--- src/rtl/bpu_pkg.sv ---
// bpu_pkg: types and constants shared by the branch-prediction controller.
//   pred_rec_t   - prediction record carried alongside each fetched instruction
//   PRED_REC_RST - cleared record (invalid, all fields zero)
//   INSN_BYTES   - sequential fetch increment
package bpu_pkg;

  typedef struct packed {
    logic        v;
    logic [31:0] pc;
    logic        taken;
    logic [31:0] target;
  } pred_rec_t;

  localparam pred_rec_t PRED_REC_RST = '0;
  localparam int        INSN_BYTES   = 4;

endpackage

--- src/rtl/bpu_pred_reg.sv ---
// bpu_pred_reg: one shadow pipeline stage holding a prediction record.
// Ports:
//   clk, rst - clock, asynchronous active-high reset
//   flush    - invalidate the held record
//   stall    - hold the current record
//   d        - record from the previous stage
//   q        - record held by this stage
module bpu_pred_reg
  import bpu_pkg::*;
(
  input  logic      clk,
  input  logic      rst,
  input  logic      flush,
  input  logic      stall,
  input  pred_rec_t d,
  output pred_rec_t q
);

  // Flush only drops the valid bit; the stale payload is never looked at
  // while v is low.
  always_ff @(posedge clk or posedge rst) begin
    if (rst) begin
      q <= PRED_REC_RST;
    end else if (flush) begin
      q.v <= 1'b0;
    end else if (!stall) begin
      q <= d;
    end
  end

endmodule

--- src/rtl/bpu_ctrl.sv ---
// bpu_ctrl: branch-prediction controller around a direct-mapped BTB.
// Picks the next fetch PC, shadows each prediction through ID and EX,
// checks it against the EX outcome, redirects/flushes on a mispredict,
// writes resolved taken transfers to the BTB and counts branches and
// mispredicts.
// Ports:
//   clk, rst                        - clock, asynchronous active-high reset
//   pc_if, if_valid                 - current fetch PC and its validity
//   btb_hit_if, btb_target_if       - BTB lookup result for pc_if
//   stall                           - freeze IF/ID and ID/EX
//   ex_is_cf, ex_taken, ex_target   - resolved outcome of the EX instruction
//   trap_en, trap_pc                - trap redirect request and handler address
//   next_pc                         - value for the IF PC register
//   flush                           - kill IF and ID this cycle
//   mispredict                      - EX prediction was wrong
//   btb_update_en/pc_ex/target_ex   - BTB write port
//   perf_br, perf_mispred           - performance counters
module bpu_ctrl
  import bpu_pkg::*;
#(
  parameter int CNT_W = 32
) (
  input  logic             clk,
  input  logic             rst,
  input  logic [31:0]      pc_if,
  input  logic             if_valid,
  input  logic             btb_hit_if,
  input  logic [31:0]      btb_target_if,
  input  logic             stall,
  input  logic             ex_is_cf,
  input  logic             ex_taken,
  input  logic [31:0]      ex_target,
  input  logic             trap_en,
  input  logic [31:0]      trap_pc,
  output logic [31:0]      next_pc,
  output logic             flush,
  output logic             mispredict,
  output logic             btb_update_en,
  output logic [31:0]      btb_pc_ex,
  output logic [31:0]      btb_target_ex,
  output logic [CNT_W-1:0] perf_br,
  output logic [CNT_W-1:0] perf_mispred
);

  pred_rec_t   rec_if;
  pred_rec_t   rec_id;
  pred_rec_t   rec_ex;
  logic        fire;
  logic        act_taken;
  logic [31:0] redirect_pc;

  always_comb begin
    rec_if        = PRED_REC_RST;
    rec_if.v      = if_valid;
    rec_if.pc     = pc_if;
    rec_if.taken  = if_valid & btb_hit_if;
    rec_if.target = btb_target_if;
  end

  bpu_pred_reg u_id (
    .clk   (clk),
    .rst   (rst),
    .flush (flush),
    .stall (stall),
    .d     (rec_if),
    .q     (rec_id)
  );

  bpu_pred_reg u_ex (
    .clk   (clk),
    .rst   (rst),
    .flush (flush),
    .stall (stall),
    .d     (rec_id),
    .q     (rec_ex)
  );

  assign fire        = rec_ex.v & ~stall;
  assign act_taken   = ex_is_cf & ex_taken;
  assign redirect_pc = act_taken ? ex_target : rec_ex.pc + 32'(INSN_BYTES);

  // A non-CF instruction that hit in the BTB was predicted taken, so the
  // direction compare alone catches the alias and sends it to pc+4.
  assign mispredict = fire & ((rec_ex.taken != act_taken) |
                              (act_taken & (rec_ex.target != ex_target)));

  assign flush = trap_en | mispredict;

  always_comb begin
    next_pc = pc_if + 32'(INSN_BYTES);
    if (trap_en) begin
      next_pc = trap_pc;
    end else if (mispredict) begin
      next_pc = redirect_pc;
    end else if (stall) begin
      next_pc = pc_if;
    end else if (if_valid & btb_hit_if) begin
      next_pc = btb_target_if;
    end
  end

  // Not-taken outcomes never invalidate an entry; a stale hit just
  // mispredicts again.
  assign btb_update_en = fire & act_taken & ~trap_en;
  assign btb_pc_ex     = rec_ex.pc;
  assign btb_target_ex = ex_target;

  always_ff @(posedge clk or posedge rst) begin
    if (rst) begin
      perf_br      <= '0;
      perf_mispred <= '0;
    end else begin
      if (fire & ex_is_cf & ~trap_en) begin
        perf_br <= perf_br + CNT_W'(1);
      end
      if (mispredict & ~trap_en) begin
        perf_mispred <= perf_mispred + CNT_W'(1);
      end
    end
  end

endmodule
--- config.mk ---
export PLATFORM = asap7
export DESIGN_NAME = bpu_ctrl
export DESIGN_NICKNAME = d
export VERILOG_FILES = /design/src/rtl/bpu_pkg.sv /design/src/rtl/bpu_pred_reg.sv /design/src/rtl/bpu_ctrl.sv
export SDC_FILE = /design/constraint.sdc
export NUM_CORES = 1
export LEC_CHECK = 0
export ABC_CLOCK_PERIOD_IN_PS = 680
export BUFFER_PORTS_ARGS = -buffer_cell BUFx2_ASAP7_75t_R
export CORE_ASPECT_RATIO = 1.75
export CORE_UTILIZATION = 56
export CORNER = TC
export DETAILED_ROUTE_END_ITERATION = 16
export PLACE_DENSITY = 0.9
export SLEW_MARGIN = 25
export SYNTH_ARGS = -nofsm -noshare
export SYNTH_HDL_FRONTEND = slang
export SYNTH_SLANG_ARGS = --single-unit
--- constraint.sdc ---
# times in ps, capacitances in fF
create_clock -name clk -period 680 [get_ports clk]
set_input_delay 68 -clock clk [delete_from_list [all_inputs] [get_ports clk]]
set_output_delay 68 -clock clk [all_outputs]
set_load 1 [all_outputs]
==> results of run 1 <==
[area by class of cell]
type                    count  area share [%]
tie cells                 196            4.01
flip-flops and latches    196            34.7
inverters                 115            2.37
clock buffers              19            2.66
repair buffers            312            11.0
multi-input cells         838            41.4
well taps                 174            2.37
clock inverters            13            1.40
[metal layers]
layer | part of all wire, % | track usage (%) | wire length (um)
M3 | 51 | 33.3 | 2630
M4 | 16 | 6.15 | 794
M7 | 0 | 0 | 0
M6 | 0.078 | 0 | 4
M2 | 26 | 28.9 | 1330
M5 | 7.0 | 7.32 | 358
[power groups by stage]
stage | registers [uW] | logic (uW) | clock network [uW]
final | 394 | 283 | 351
after detailed placement | 400 | 278 | 0
after floorplan | 395 | 216 | 0
after CTS | 394 | 280 | 351
after global routing | 397 | 293 | 362
after global placement | 398 | 275 | 0
[final timing paths]
kind	end	slack [ps]
min reg2reg	u_ex.q[21]$_DFFE_PP0P_	55
max in group asynchronous	u_ex.q[39]$_DFFE_PP0P_	518
max reg2reg	u_id.q[45]$_DFFE_PP0P_	158
min	perf_br[16]$_DFFE_PP0P_	7
max	next_pc[16]	49
min in group clk	u_id.q[1]$_DFFE_PP0P_	10
[critical path: cells and delay by family, from the launching register on]
| kind | cells | cell delay [ps] |
|---|---|---|
| xor+xnor | 1 | 40 |
| buf+inv | 2 | 81 |
| flops | 1 | 61 |
| simple gates | 5 | 257 |
| compound gates | 1 | 37 |
[cells by family (layout without fill, tap and decap cells)]
logic type	after synthesis	after routing	synth area share [%]
buf+inv	251	459	8.43
simple gates	416	416	21.3
compound gates	335	335	20.7
xor+xnor	87	87	7.85
other cells	1	196	0.0246
flops	196	196	41.7
[metrics by stage]
| step | setup WS, ps | util [%] | std cells |
|---|---|---|---|
| after floorplan | 75.2 | - | 1481 |
| after global placement | 93.1 | 64.8 | 1830 |
| after detailed placement | 84.5 | 64.8 | 1830 |
| after CTS | 22.5 | 67.6 | 1862 |
| after global routing | 36.9 | 67.8 | 1863 |
| final | 49.2 | 67.8 | 1863 |
[synth_stat cells, drive strengths merged]
master / number
DFFASRHQN: 196
BUF: 136
OA21: 133
NAND2: 121
INV: 115
XNOR2: 72
AND2: 65
AO21: 62
AND3: 57
OR3: 57
AOI21: 41
OAI21: 32
OR4: 29
NOR2: 24
AND4: 23
AO221: 22
OR2: 20
XOR2: 15
OA211: 13
AO32: 12
OR5: 10
AND5: 7
AO22: 6
AO222: 5
NOR3: 3
OA22: 3
AOI22: 2
AO31: 1
AOI211: 1
AOI221: 1
OAI22: 1
TIEHI: 1
[sequential cells by signal (all words and copies together), names as in the netlist]
| name | cells |
|---|---|
| perf_br | 32 |
| perf_mispred | 32 |
| u_ex.q | 66 |
| u_id.q | 66 |
==> metrics, run 1 <==
run status complete, no violations; Synth top area share a little over two fifths; CP most frequent cell OR4x1; # diodes 0; H-tree levels 4; total CTS buffers 17; post-route cell area 214 um^2; Mapped Avg Cell Area 0.138 um^2; Multi-input gate area 88.7 um^2; die width 15.5 um; layout cell share with drive strength beyond 1 between 30% and 40%; first-pass GRT wire length 7480 um; fmax 1.59 GHz; count of final hold-check violations 0; Max-slew headroom 32.2%; unrepaired setup endpoints after global routing false; crit-path max FO 18; Leakage 0.153 uW; Net Sw Power 342 uW; total power 1030 uW; largest net degree at the start of global routing 113; CTS Sinks ~200; grt ovf 0; placed instance area 205 um^2; switching share of power 33.3%; Die Height about 26 um; Final Cycle Share 92.8%; FF-to-FF Start u_ex.q[23]$_DFFE_PP0P_; Vias between 10k and 15k; Power Internal 686 uW; Skew-Pair Late Insertion Delay between 80 and 90 ps; Worst Setup SP u_ex.q[23]$_DFFE_PP0P_; Remaining DRCs 0; DR vias/cell approximately 7.7; Longest Clk Path Bufs 2; WL per Instance between 2 and 3 um; Post-Syn Instances ~1.3k; Core Area about 320 um^2; PortBufs 298; CP required between 600 and 700 ps; Synth cell types 35; Routed WL 5120 um; initial core utilization 56.3%; CTS tree done; startpoint type of the worst setup path register; root buffer cell BUFx8; 1st-pass router iterations 4; reg2reg path depth 8; Setup Buffers After CTS 0; RD Place Congestion 0.629; Final Slew Violations 0; Worst Max-Slew Pin Slew ~220 ps; # resized after CTS 0; Synth area leaders DFFASRHQNx1 (42%), OA21x2 (7.6%), XNOR2x2 (6.4%), NAND2x1 (5.9%), BUFx2 (5.5%); most frequent cells in the layout BUFx2 (298), DFFASRHQNx1 (196), TIEHIx1 (196); CP Class register to output pin; register area share after synthesis about two fifths; Slowest cell on crit path OR4x1; Fin Hold WS roughly 7.5 ps; commonest non-fill, non-tap cell in the layout BUFx2; Cell Rows 87; Seq. cell area approximately 74 um^2; clock share of power roughly 34%; WP data arrival ~560 ps; Synth warnings 1; post-route ant nets 0; Syn Std Cell Area 178 um^2; worst hold path class input port to asynchronous set/reset pin; full die area approximately 400 um^2; part of the power in registers approximately two fifths; Initial DRC Count 444; gr usage total 15.5%; clk slew on worst S/H paths approximately 16 ps; FILL cells 1574; FF+latch count, synth 196; Max stage delay on crit path 69 ps; Boundary Pins roughly 300; detailed placement HPWL about 4000 um; clk_skew 8.88 ps; crit-path cells XNOR2x2 -> OR4x1 -> OR3x1 -> OR4x1 -> NAND2x2 -> INVx1 -> OR4x1 -> OA211x2 -> BUFx2; vias in the first global route between 10k and 15k; max-cap viol count 0; Area Overhead vs Synth 20.2%; Setup-failing EPs final 0; fin nets around 1.8k; largest area contributor in the netlist DFFASRHQNx1; # hold bufs at CTS 0; PwrDens roughly 4800 nW/um^2; setup TNS 0 ps; Peak VDD IR between 2 and 3 mV; minimum clock period ~630 ps; power share of the combinational group between 20% and 30%; crit path capture type output pin
Note: power is estimated with default switching activity, not from simulation.
==> run 2: changes to the inputs <==
--- a/config.mk
+++ b/config.mk
@@ -6,12 +6,13 @@
 export NUM_CORES = 1
 export LEC_CHECK = 0
 export ABC_CLOCK_PERIOD_IN_PS = 680
-export BUFFER_PORTS_ARGS = -buffer_cell BUFx2_ASAP7_75t_R
+export BUFFER_PORTS_ARGS = -buffer_cell BUFx4_ASAP7_75t_R
 export CORE_ASPECT_RATIO = 1.75
 export CORE_UTILIZATION = 56
 export CORNER = TC
 export DETAILED_ROUTE_END_ITERATION = 16
 export PLACE_DENSITY = 0.9
+export SETUP_SLACK_MARGIN = 50.0
 export SLEW_MARGIN = 25
 export SYNTH_ARGS = -nofsm -noshare
 export SYNTH_HDL_FRONTEND = slang
==> run 2 against run 1 <==
  * Die area stayed put
  * Core utilization is 2.7 points higher
  * Flip-flop and latch count stayed put
  * First-iteration DRC count is 8.8% higher
  * Clock skew is 1.2 ps lower
  * Clock-buffer cell count is 2 higher
  * Routed wire length is 0.51% lower
  * Critical path type unchanged
  * Setup slack better by 19 ps
  * Largest power group unchanged
  * Critical endpoint is now next_pc[24]
  * Global-route usage is 0.076 points lower
==> metrics, run 2 (synthesis gave the netlist of run 1 again) <==
R2R Setup Slk 204 ps (+46 ps); Largest regs u_ex.q x66, u_id.q x66; total CTS buffers 17 (unchanged); DR vias/cell 7.66 (-0.62%); CTS Sinks 196 (unchanged); FF-to-FF Start u_ex.q[10]$_DFFE_PP0P_; CTS tree done; WP depth 8 (-1); Multi-input gate area 88.7 um^2 (unchanged); Crit path max-delay family simple AND/OR/NAND/NOR gates; first-pass GRT wire length 7450 um (-0.45%); run status complete, no violations; Core Area 316 um^2 (unchanged); crit-path max FO 11 (-7); final design utilization 70.5% (+2.7 points); Boundary Pins 299 (unchanged); Worst Setup SP u_ex.q[35]$_DFFE_PP0P_; Worst R2R End u_id.q[35]$_DFFE_PP0P_; vias in the first global route 12.9k (-0.86%); WL per Instance 2.73 um (-0.61%); 1st-pass router iterations 4 (unchanged); crit-path cells OR4x1 -> OR3x1 -> OR5x1 -> OR3x1 -> XNOR2x2 -> AO21x1 -> AO222x2 -> BUFx4; CP required 612 ps (about the same); Worst Max-Slew Pin Slew 246 ps (+29.2 ps); grt ovf 0 (unchanged); Skew-Pair Late Insertion Delay 82 ps (about the same); total power 1060 uW (+2.7%); full die area 396 um^2 (unchanged); max-cap viol count 0 (unchanged); clk slew on worst S/H paths 18 ps (+2 ps); RD Place Congestion 0.642 (+2.1%); Peak VDD IR 2.22 mV (-12%); Area Overhead vs Synth 25.1%; PortBufs 298 (unchanged); Die Height 25.6 um (unchanged); WP buf/inv 1 (-1); Final Cycle Share 90.0% (-2.8 points); CP Class register to output pin; PwrDens 4740 nW/um^2 (-1.3%); Slowest cell on crit path OR5x1; FILL cells 1505 (-4.4%); Cell Rows 87 (unchanged); setup TNS 0 ps (unchanged); commonest non-fill, non-tap cell in the layout BUFx4; Leakage 0.172 uW (+13%); crit path capture type output pin; Layout Cells excl Fill 1865 (+0.11%); unrepaired setup endpoints after global routing false; gr usage total 15.4% (-0.076 points); root buffer cell BUFx8; Routed WL 5090 um (-0.51%); Vias 14.3k (-0.51%); # diodes 0 (unchanged); count of final hold-check violations 0 (unchanged); worst setup path end next_pc[24]; Seq. cell area 74.3 um^2 (unchanged); post-route ant nets 0 (unchanged); largest net degree at the start of global routing 106 (-6.2%); WP data arrival 544 ps (-19 ps); layout cell share with drive strength beyond 1 40.0% (+0.13 points); initial core utilization 56.3% (unchanged); detailed placement HPWL 3980 um (about the same); Final Slew Violations 0 (unchanged); clk_skew 7.73 ps (-1.15 ps); reg2reg path depth 10 (+2); Remaining DRCs 0 (unchanged); Max stage delay on crit path 85 ps (+17 ps); H-tree levels 4 (unchanged); Setup-failing EPs final 0 (unchanged); startpoint type of the worst setup path register; minimum clock period 612 ps (-18.8 ps); Longest Clk Path Bufs 2 (unchanged); CP most frequent cell OR3x1; die width 15.5 um (unchanged); most frequent cells in the layout BUFx4 (298), DFFASRHQNx1 (196), TIEHIx1 (196); fin nets 1814 (+0.11%); Max-slew headroom 23.1% (-9.1 points); Initial DRC Count 483 (+8.8%); worst hold path class input port to register; fmax 1.63 GHz (+3.1%); Post-Place Cells 1828 (-0.11%)
[run 2: cell count changes in the layout (fill, tap and decap cells not counted), sizes merged]
cell,change
BUF,+4
INV,+3
CKINVDC,-5
[run 2: final cells by class]
type,instances,area share (%)
clock buffer,21,2.72
clock inverter,11,0.773
inverter,115,2.29
multi-input combinational,838,39.8
sequential,196,33.4
tap,174,2.28
tie,196,3.85
timing repair buffer,314,14.9
[run 2: worst min path at each step]
stage,start,endpoint,slack [ps],depth (start not counted)
after floorplan,u_id.q[32]$_DFFE_PP0P_,u_id.q[32]$_DFFE_PP0P_,55,1
after global placement,u_id.q[32]$_DFFE_PP0P_,u_id.q[32]$_DFFE_PP0P_,57,1
after detailed placement,u_id.q[32]$_DFFE_PP0P_,u_id.q[32]$_DFFE_PP0P_,59,1
after CTS,pc_if[0],u_id.q[33]$_DFFE_PP0P_,15,2
after global routing,pc_if[0],u_id.q[33]$_DFFE_PP0P_,12,2
final,pc_if[0],u_id.q[33]$_DFFE_PP0P_,16,2
[run 2: stage by stage]
| step | hold slack [ps] | area (um^2) | setup WS, ps |
|---|---|---|---|
| final | 15.6 | 223 | 68.0 |
| after global routing | 12.3 | 223 | 55.6 |
| after CTS | 15.0 | 221 | 58.7 |
| after detailed placement | 58.7 | 213 | 123 |
| after global placement | 57.4 | 213 | 127 |
| after floorplan | 55.4 | 186 | 75.2 |
[run 2: repair_timing]
item                                   4_1_cts  5_1_grt
setup endpoints to repair                    0        3
setup buffers                                0        0
endpoints found under the hold margin        0       15
hold buffers                                 0        1
resized for setup                            0        2
[run 2: worst reg2reg max path: cells and delay by family, from the launching register on]
kind | cells | stage delay, ps
AND/OR/NAND/NOR | 4 | 177
buffers and inverters | 3 | 105
AO/OA/AOI/OAI | 2 | 68
flip-flops | 1 | 64
XOR/XNOR | 1 | 40
[run 2: power breakdown]
| part | switching [uW] | internal (uW) |
|---|---|---|
| registers | 45.9 | 349 |
| clock network | 153 | 200 |
| logic | 137 | 171 |
[run 2: per-layer routing]
layer / wire (um) / share of wire (%) / GRT usage, % / vias to the layer above
M1: - / - / - / 4922
M2: 1310 / 26 / 28.7 / 7745
M3: 2620 / 51 / 32.6 / 1421
M4: 793 / 16 / 6.69 / 205
M5: 366 / 7.2 / 7.55 / 2
M6: 7 / 0.14 / 0 / 0
M7: 0 / 0 / 0 / -
==> run 3: changes to the inputs <==
--- a/config.mk
+++ b/config.mk
@@ -8,10 +8,10 @@
 export ABC_CLOCK_PERIOD_IN_PS = 680
 export BUFFER_PORTS_ARGS = -buffer_cell BUFx4_ASAP7_75t_R
 export CORE_ASPECT_RATIO = 1.75
-export CORE_UTILIZATION = 56
+export CORE_UTILIZATION = 45
 export CORNER = TC
 export DETAILED_ROUTE_END_ITERATION = 16
-export PLACE_DENSITY = 0.9
+export PLACE_DENSITY = 0.77
 export SETUP_SLACK_MARGIN = 50.0
 export SLEW_MARGIN = 25
 export SYNTH_ARGS = -nofsm -noshare
==> run 3 against run 2 <==
  * Routed wire length grew 1.8%
  * Clock power grew 2%
  * Clock-buffer cell count shrank 2
  * Clock skew grew 6.6 ps
  * Global-route usage shrank 2.5 points
  * Combinational power is essentially flat
  * Total power grew 0.52%
  * Final cell count grew 1.0%
  * Highest routed layer unchanged
  * Cell area grew 0.77%
  * Sequential share of layout area shrank 0.25 points
  * First-iteration DRC count shrank 27%
==> metrics, run 3 (synthesis gave the netlist of run 1 again) <==
part of the power in registers 37.1% (-0.3 points); Peak VDD IR 2.37 mV (+7.1%); Final Slew Violations 0 (unchanged); Skew-Pair Late Insertion Delay 87 ps (+4 ps); Largest regs u_ex.q x66, u_id.q x66; total CTS buffers 17 (unchanged); CTS Sinks 196 (unchanged); 1st-pass router iterations 5 (+1); wl on M2 1510 um (+16%); crit path capture type output pin; CP Class register to output pin; Power Internal 715 uW (-0.71%); R2R Setup Slk 198 ps (-6 ps); power share of the combinational group 29.0% (-0.2 points); setup TNS 0 ps (unchanged); reg2reg path depth 10 (unchanged); worst hold path class input port to register; max-cap viol count 0 (unchanged); Final Cycle Share 90.1% (+0.13 points); Remaining DRCs 0 (unchanged); # diodes 0 (unchanged); Cell Rows 97 (+11%); full die area 482 um^2 (+22%); Vias 13.9k (-2.4%); Core Area 392 um^2 (+24%); total power 1060 uW (+0.52%); Setup Buffers After CTS 0 (unchanged); Worst R2R End u_ex.q[13]$_DFFE_PP0P_; layout cell share with drive strength beyond 1 39.9% (-0.095 points); grt ovf 0 (unchanged); HP Start pc_if[5]; Net Sw Power 347 uW (+3.2%); Die Height 28.3 um (+11%); FF-to-FF Start u_ex.q[11]$_DFFE_PP0P_; detailed placement HPWL 4040 um (+1.6%); minimum clock period 613 ps (+0.914 ps); CTS tree done; Longest Clk Path Bufs 2 (unchanged); Worst Max-Slew Pin Slew 218 ps (-27.6 ps); Hold EP u_id.q[38]$_DFFE_PP0P_; M3 WL 2610 um (-0.27%); CP required 612 ps (about the same); Seq. cell area 74.3 um^2 (unchanged); die width 17.0 um (+10%); root buffer cell BUFx8; unrepaired setup endpoints after global routing false; RD Place Congestion 0.600 (-6.5%); Max-slew headroom 31.7% (+8.6 points); H-tree levels 4 (unchanged); first-pass GRT wire length 7520 um (+0.94%); WP data arrival 545 ps (about the same); FILL cells 1992 (+32%); M4 WL 749 um (-5.5%); crit-path max FO 11 (unchanged); clock share of power 33.9% (+0.5 points); Boundary Pins 299 (unchanged); Routed WL 5180 um (+1.8%); initial core utilization 45.4% (-11 points); Setup-failing EPs final 0 (unchanged); run status complete, no violations; most frequent cells in the layout BUFx4 (298), DFFASRHQNx1 (196), TIEHIx1 (196); switching share of power 32.7% (+0.83 points); clk_skew 14.3 ps (+6.56 ps); post-route ant nets 0 (unchanged); largest net degree at the start of global routing 122 (+15%); commonest non-fill, non-tap cell in the layout BUFx4; startpoint type of the worst setup path register; worst hold stages 2 (unchanged); Multi-input gate area 88.6 um^2 (about the same); clk slew on worst S/H paths 21 ps (+3 ps); DR vias/cell 7.40 (-3.4%); Leakage 0.172 uW (+0.28%); fin nets 1813 (-0.055%); PwrDens 4730 nW/um^2 (-0.25%); fmax 1.63 GHz (-0.15%); Initial DRC Count 353 (-27%); count of final hold-check violations 0 (unchanged); WL per Instance 2.75 um (+0.74%); gr usage total 12.9% (-2.5 points); Area Overhead vs Synth 26.1%; PortBufs 298 (unchanged); vias in the first global route 12.7k (-1.3%)
-- run 3: cell count changes in the layout (fill, tap and decap cells not counted), moves of 2 or more --
cell,previous run,this run
CKINVDCx8,0,4
INVx5,4,0
BUFx16f,18,20
BUFx8,3,1
-- run 3: worst max path at each step --
stage / startpoint / slack (ps) / end / cells past startpoint
2_1_floorplan: rst / 75 / perf_br[0]$_DFFE_PP0P_ / 1
3_3_place_gp: ex_target[23] / 150 / next_pc[12] / 9
3_5_place_dp: ex_target[23] / 146 / next_pc[12] / 9
4_1_cts: u_ex.q[35]$_DFFE_PP0P_ / 60 / next_pc[24] / 8
5_1_grt: u_ex.q[35]$_DFFE_PP0P_ / 55 / next_pc[24] / 8
6_report: u_ex.q[35]$_DFFE_PP0P_ / 67 / next_pc[24] / 8
-- run 3: area by class of cell --
cell class	instances	area share, %
Tie cell	196	3.82
Clock inverter	13	1.43
Timing Repair Buffer	313	14.8
Clock buffer	19	2.55
Tap cell	194	2.52
Sequential cell	196	33.1
Inverter	115	2.26
Multi-Input combinational cell	838	39.5
-- run 3: per-stage QoR --
stage / utilization [%] / setup WS, ps / area, um^2 / hold slack, ps / cells
5_1_grt: 57.3 / 55.5 / 224 / 8.77 / 1884
4_1_cts: 57.0 / 59.8 / 223 / 2.64 / 1881
3_3_place_gp: 54.5 / 150 / 214 / 57.5 / 1847
3_5_place_dp: 54.7 / 146 / 214 / 58.9 / 1849
2_1_floorplan: - / 75.2 / 186 / 55.4 / 1481
6_report: 57.3 / 67.1 / 224 / 11.4 / 1884
-- run 3: worst max-delay path, cell delays in order, from the launching register on --
cell and delay [ps]:
DFFASRHQNx1 75, OR4x1 62, OR3x1 65, OR5x2 82, OR3x1 44, XNOR2x2 32, AO21x1 25, AO222x2 40
BUFx4 27
-- run 3: timing repair --
item | 4_1_cts | 5_1_grt
gates resized for setup | 0 | 1
hold buffers | 0 | 0
endpoints found under the setup margin | 0 | 1
hold endpoints to repair | 0 | 0
-- run 3: metal layers --
layer  track usage, %  share of wire [%]
M4               5.37                 14
M5               5.44                5.8
M2               25.8                 29
M6                  0              0.097
M3               26.5                 50
M7                  0                  0
-- run 3: power groups by stage --
stage                     clock network [uW]  registers, uW  logic, uW
after floorplan                            0            395        216
after global placement                     0            399        300
after detailed placement                   0            400        303
after CTS                                362            394        305
after global routing                     372            397        319
final                                    360            394        308
